$ cat src/rtl/ps2_key_decoder.sv
// ps2_key_decoder
// Receive-only PS/2 keyboard front end. It synchronizes and de-glitches the
// raw PS/2 clock and data, collects 11-bit frames on the falling edges of the
// filtered clock, and turns scan-code bytes into key events.
//   E0 sets the extended flag and F0 sets the break (release) flag. Neither
//   byte produces an event.
//   Any other good byte produces a one-cycle key_valid with {ext, byte}.
//   A bad frame or a stalled frame produces a one-cycle frame_err and clears
//   both flags.
// Optional feature: define PS2_PARITY_CHECK_EN to reject frames whose
// data+parity bits do not have odd parity. In the default build the parity
// bit is sampled and then ignored.
//
// state | meaning
// ------+---------------------------------------------------------------
// IDLE  | bus quiet; waiting for the falling edge of a start bit
// RECV  | mid-frame; counting bits 1..10 and running the stall timeout

module ps2_key_decoder #(
   parameter int FILTER_LEN     = 4,
   parameter int TIMEOUT_CYCLES = 200000
) (
   input  logic       clk,
   input  logic       rst,
   input  logic       ps2_clk,
   input  logic       ps2_data,
   output logic       key_valid,
   output logic [8:0] key_code,
   output logic       key_make,
   output logic       frame_err
);

   localparam int FLT_W = (FILTER_LEN > 1) ? $clog2(FILTER_LEN) : 1;
   localparam int TMO_W = (TIMEOUT_CYCLES > 1) ? $clog2(TIMEOUT_CYCLES) : 1;

   // Filter terminal count: the filtered level flips on the FILTER_LEN-th
   // consecutive sample that disagrees with it.
   localparam logic [FLT_W-1:0] FLT_TC   = FLT_W'(FILTER_LEN - 1);
   // Timeout reload value: expiry happens on the TIMEOUT_CYCLES-th cycle
   // after the last falling edge.
   localparam logic [TMO_W-1:0] TMO_LOAD = TMO_W'(TIMEOUT_CYCLES - 1);

   localparam logic [7:0] BYTE_EXT = 8'hE0;
   localparam logic [7:0] BYTE_BRK = 8'hF0;

   typedef enum logic {
      ST_IDLE = 1'b0,
      ST_RECV = 1'b1
   } state_t;

   logic             r_clk_s1;
   logic             r_clk_s2;
   logic             r_dat_s1;
   logic             r_dat_s2;
   logic             r_flt_clk;
   logic             r_flt_d;
   logic [FLT_W-1:0] r_flt_cnt;

   state_t           r_state;
   logic [3:0]       r_bit_cnt;
   logic [TMO_W-1:0] r_tmo;
   logic             r_start_bit;
   logic [7:0]       r_data;
   logic             r_ext;
   logic             r_brk;
`ifdef PS2_PARITY_CHECK_EN
   logic             r_par;
`endif

   logic             w_fall;
   logic             w_par_ok;
   logic             w_frame_ok;

   // Two-flop synchronizers; both reset to the idle-high bus level.
   always_ff @(posedge clk or negedge rst) begin
      if (!rst) begin
         r_clk_s1 <= 1'b1;
         r_clk_s2 <= 1'b1;
         r_dat_s1 <= 1'b1;
         r_dat_s2 <= 1'b1;
      end else begin
         r_clk_s1 <= ps2_clk;
         r_clk_s2 <= r_clk_s1;
         r_dat_s1 <= ps2_data;
         r_dat_s2 <= r_dat_s1;
      end
   end

   // Clock de-glitch filter. Any sample that agrees with the current level
   // resets the run count, so a pulse shorter than FILTER_LEN never reaches
   // the edge detector.
   always_ff @(posedge clk or negedge rst) begin
      if (!rst) begin
         r_flt_clk <= 1'b1;
         r_flt_d   <= 1'b1;
         r_flt_cnt <= '0;
      end else begin
         r_flt_d <= r_flt_clk;
         if (r_clk_s2 == r_flt_clk) begin
            r_flt_cnt <= '0;
         end else if (r_flt_cnt == FLT_TC) begin
            r_flt_clk <= r_clk_s2;
            r_flt_cnt <= '0;
         end else begin
            r_flt_cnt <= r_flt_cnt + FLT_W'(1);
         end
      end
   end

   assign w_fall = r_flt_d & ~r_flt_clk;

`ifdef PS2_PARITY_CHECK_EN
   // r_par already holds the XOR of the eight data bits and the parity bit.
   // Odd parity over those nine bits means the XOR is 1.
   assign w_par_ok = r_par;
`else
   assign w_par_ok = 1'b1;
`endif

   // The stop bit is the live synchronized sample in the 11th-edge cycle.
   assign w_frame_ok = ~r_start_bit & r_dat_s2 & w_par_ok;

   // Frame FSM with registered key-event and error outputs.
   always_ff @(posedge clk or negedge rst) begin
      if (!rst) begin
         r_state     <= ST_IDLE;
         r_bit_cnt   <= 4'd0;
         r_tmo       <= '0;
         r_start_bit <= 1'b0;
         r_data      <= 8'h00;
         r_ext       <= 1'b0;
         r_brk       <= 1'b0;
`ifdef PS2_PARITY_CHECK_EN
         r_par       <= 1'b0;
`endif
         key_valid   <= 1'b0;
         key_code    <= 9'h000;
         key_make    <= 1'b0;
         frame_err   <= 1'b0;
      end else begin
         key_valid <= 1'b0;
         frame_err <= 1'b0;
         case (r_state)
            ST_IDLE: begin
               r_tmo <= '0;
               if (w_fall) begin
                  r_state     <= ST_RECV;
                  r_bit_cnt   <= 4'd1;
                  r_tmo       <= TMO_LOAD;
                  r_start_bit <= r_dat_s2;
`ifdef PS2_PARITY_CHECK_EN
                  r_par       <= 1'b0;
`endif
               end
            end

            ST_RECV: begin
               if (w_fall) begin
                  // An edge takes priority over a timeout that expires in the
                  // same cycle and restarts the stall timer.
                  r_tmo <= TMO_LOAD;
                  if (r_bit_cnt <= 4'd8) begin
                     r_data <= {r_dat_s2, r_data[7:1]};
                  end
`ifdef PS2_PARITY_CHECK_EN
                  if (r_bit_cnt <= 4'd9) begin
                     r_par <= r_par ^ r_dat_s2;
                  end
`endif
                  if (r_bit_cnt == 4'd10) begin
                     r_state   <= ST_IDLE;
                     r_bit_cnt <= 4'd0;
                     r_tmo     <= '0;
                     if (!w_frame_ok) begin
                        frame_err <= 1'b1;
                        r_ext     <= 1'b0;
                        r_brk     <= 1'b0;
                     end else if (r_data == BYTE_EXT) begin
                        r_ext <= 1'b1;
                     end else if (r_data == BYTE_BRK) begin
                        r_brk <= 1'b1;
                     end else begin
                        key_valid <= 1'b1;
                        key_code  <= {r_ext, r_data};
                        key_make  <= ~r_brk;
                        r_ext     <= 1'b0;
                        r_brk     <= 1'b0;
                     end
                  end else begin
                     r_bit_cnt <= r_bit_cnt + 4'd1;
                  end
               end else if (r_tmo == '0) begin
                  // The keyboard stalled mid-frame, so drop the partial frame.
                  r_state   <= ST_IDLE;
                  r_bit_cnt <= 4'd0;
                  frame_err <= 1'b1;
                  r_ext     <= 1'b0;
                  r_brk     <= 1'b0;
               end else begin
                  r_tmo <= r_tmo - TMO_W'(1);
               end
            end

            default: begin
               r_state   <= ST_IDLE;
               r_bit_cnt <= 4'd0;
               r_tmo     <= '0;
            end
         endcase
      end
   end

endmodule

$ cat config.mk
export PLATFORM = asap7
export DESIGN_NAME = ps2_key_decoder
export DESIGN_NICKNAME = d
export VERILOG_FILES = /design/src/rtl/ps2_key_decoder.sv
export SDC_FILE = /design/constraint.sdc
export NUM_CORES = 1
export LEC_CHECK = 0
export BUFFER_PORTS_ARGS = -buffer_cell BUFx4_ASAP7_75t_R
export CAP_MARGIN = 20
export CORE_MARGIN = 0.75
export CORE_UTILIZATION = 64
export CORNER = TC
export DETAILED_ROUTE_END_ITERATION = 8
export GPL_TIMING_DRIVEN = 0
export PLACE_DENSITY_LB_ADDON = 0.3
export SETUP_SLACK_MARGIN = 15.0
export SYNTH_ARGS = -nofsm -noshare
export SYNTH_HDL_FRONTEND = slang
export SYNTH_SLANG_ARGS = --single-unit
$ cat constraint.sdc
# times in ps, capacitances in fF
create_clock -name clk -period 737 [get_ports clk]
set_input_delay 36.85 -clock clk [delete_from_list [all_inputs] [get_ports clk]]
set_output_delay 36.85 -clock clk [all_outputs]
set_load 5 [all_outputs]
==> impl_metrics.ini <==
[outcome]
outcome = finished clean

[placement]
gp_congestion = 0.554
pre_cts_ws_ps = 441
place_inst = 387
port_buffers = 15
dp.final_hpwl_um = 422

[power]
ir_worst_vdd_v = 0.00190
power.total_uw = 322
total_leakage_power_uw = 0.0346
power_density_nw_per_um2 = 6870

[worst_hold_path]
hp-class = input port to async pin

[global_route]
first_global_vias = 2308
grt_pass1_wl_um = 999
use_m4_pct = 1.95
use_m2_pct = 21.2
grt_max_degree = 55
grt_util_m3_pct = 17.1
grt_usage_pct = 8.58
busiest_layer = M2
gr-total-overflow = 0

[floorplanning]
die_y_um = 9.45
die-area_um2 = 89.3
rows = 29
coreArea_um2 = 62.2
initial_core_util_pct = 65.0
die_w_um = 9.45
ios = 16

[layout]
utilization_pct = 75.5
syn_to_final_growth_pct = 16.0
drive_above_1_share_pct = 32.5
stdcell_count = 400
antenna_cells = 0
final_nets = 345

[sta]
hold_viol_final = 0
drv_slew = 0
layout_min_cycle_time_ps = 309
finalCritPeriodShare_pct = 41.9
tightest_slew_ps = 139
fin_ws_ps = 428
setup_viol = 0
relSlewSlack_pct = 56.6
finalClockSkew_ps = 7.08
fin_tns_setup_ps = 0
rsz0062_at_grt = no
clock.fmax_mhz = 3240

[detailed_routing]
postRouteAntennaNets = 0
drt_wl_total_um = 587
firstDrtPassIters = 2
viasPerCell = 6.29
drt_iter0_drc = 32
wl_per_cell_um = 1.47
route.detailed.drc = 0
vias = 2517

[setup_path]
critical_path.endpoint = key_code[7]$_DFFE_PN0P_
worstPathArrival_ps = 350
worstPathMaxFanout = 10
crit_required_ps = 778
worst-r2r-cell-count = 6
r2r_slack_ps = 428
cp-startpoint = r_state$_DFF_PN0_
r2r_start = r_state$_DFF_PN0_
start_kind = register
timing.rr.end = key_code[7]$_DFFE_PN0P_
end_kind = register
critPathKind = register to register

[clocking]
clk_path_buf_depth = 2
hold_buffers = 5
cts_buffers = 5
cts_tree = built
clk_latency_ps = 58
htree_num_levels = 2
cts.clk_slew.worst_paths_ps = 45
clock-root-buffer = BUFx2
postCtsSetupRepairBufs = 0
cts_resized = 0
clkSinkCount = 54

[logic_synthesis]
synth_seq_cells = 54
async_flop_share_pct = 100
synthCells = 261
syn-cell-area_um2 = 40.4
ys_types = 34
yosysSeqAreaShare_pct = 50.6
netlist_top_cells_count = DFFASRHQNx1, OA21x2, INVx1
avgSynthCellArea_um2 = 0.155
ys.warnings.count = 1
ys.flop_type = DFFASRHQNx1
synth_top_area_cell = DFFASRHQNx1
synth.area.top_cells = DFFASRHQNx1, OA21x2, NAND2x1, INVx1, AND3x1
synth_most_common_cell = DFFASRHQNx1
synth_top_area_share_pct = 50.6

[flow_run]
drv_cap = 0
cells by family (layout without fill, tap and decap cells):
kind of cell	count (synthesis)	after routing	share of synthesized area, %
other cells	1	54	0.108
flops	54	54	50.6
simple gates	88	88	23.0
xor+xnor	5	5	1.98
buf+inv	44	72	6.74
compound gates	69	69	17.6
state kept, by name (all words and copies together), names as in the netlist, 2 cells and up:
name and flops:
r_data 8, r_bit_cnt 4, r_flt_cnt 2, key_code 9, r_tmo 18
area by class of cell:
| cell class | count | area [um^2] |
|---|---|---|
| Buffer | 11 | 1.27 |
| Clock buffer | 7 | 0.510 |
| Clock inverter | 1 | 0.0729 |
| Fill cell | 326 | 15.2 |
| Inverter | 33 | 1.46 |
| Multi-Input combinational cell | 162 | 17.2 |
| Sequential cell | 54 | 20.5 |
| Tap cell | 58 | 1.69 |
| Tie cell | 54 | 2.36 |
| Timing Repair Buffer | 20 | 1.90 |
cells in the final DEF, fill, tap and decap left out, types with 2 or more instances in the layout:
| cell type | synthesis | layout |
|---|---|---|
| AND3x1 | 14 | 14 |
| OR3x1 | 3 | 3 |
| AO21x1 | 14 | 14 |
| OA21x2 | 39 | 39 |
| OAI21x1 | 3 | 3 |
| NAND3x2 | 2 | 2 |
| XNOR2x2 | 3 | 3 |
| OR4x1 | 2 | 2 |
| AND2x4 | 7 | 7 |
| TIEHIx1 | 1 | 54 |
| AO32x1 | 2 | 2 |
| NAND2x1 | 31 | 31 |
| BUFx6f | 3 | 3 |
| AND4x2 | 4 | 4 |
| DFFASRHQNx1 | 54 | 54 |
| AOI21x1 | 9 | 9 |
| AND2x2 | 8 | 8 |
| AND3x4 | 2 | 2 |
| NOR2x1 | 6 | 6 |
| BUFx4 | 0 | 15 |
| INVx1 | 32 | 32 |
| BUFx2 | 5 | 17 |
| AND4x1 | 3 | 3 |
| AND5x1 | 2 | 2 |
| XOR2x2 | 2 | 2 |
report_power, final:
part           switching [uW]  internal, uW  total (uW)
Combinational            70.9          81.8         153
Clock                    25.7          10.2        35.9
Sequential               27.9           106         134
Total                     125           198         322
metrics by stage:
step | area, um^2 | hold WS, ps
finish | 46.9 | 7.45
global route | 46.9 | 8.10
CTS | 46.9 | 11.8
detailed placement | 46.0 | 47.7
global placement | 46.0 | 47.1
floorplan | 42.7 | 10.2
per-layer routing:
| metal | part of all wire, % | up-vias | wire, um |
|---|---|---|---|
| M1 | - | 967 | - |
| M2 | 40 | 1443 | 235 |
| M3 | 52 | 95 | 303 |
| M4 | 6.3 | 12 | 37 |
| M5 | 1.7 | 0 | 10 |
| M6 | 0 | 0 | 0 |
| M7 | 0 | - | 0 |
worst max-delay path, stage by stage (launching register included):
cell and delay [ps]:
DFFASRHQNx1 88, INVx1 34, AND5x1 60, NAND3x2 32
BUFx3 38, NAND2x1 14, OA21x2 23
how the worst min path moves through the flow:
stage                                  start                   end  slack, ps
after CTS                            ps2_clk    r_clk_s1$_DFF_PN1_         12
after global placement    r_clk_s1$_DFF_PN1_    r_clk_s2$_DFF_PN1_         47
final                                    rst  r_tmo[3]$_DFFE_PN0P_          7
after global routing                ps2_data    r_dat_s1$_DFF_PN1_          8
after detailed placement  r_dat_s1$_DFF_PN1_    r_dat_s2$_DFF_PN1_         48
after floorplan                          rst    r_clk_s1$_DFF_PN1_         10
Note: power is estimated with default switching activity, not from simulation.
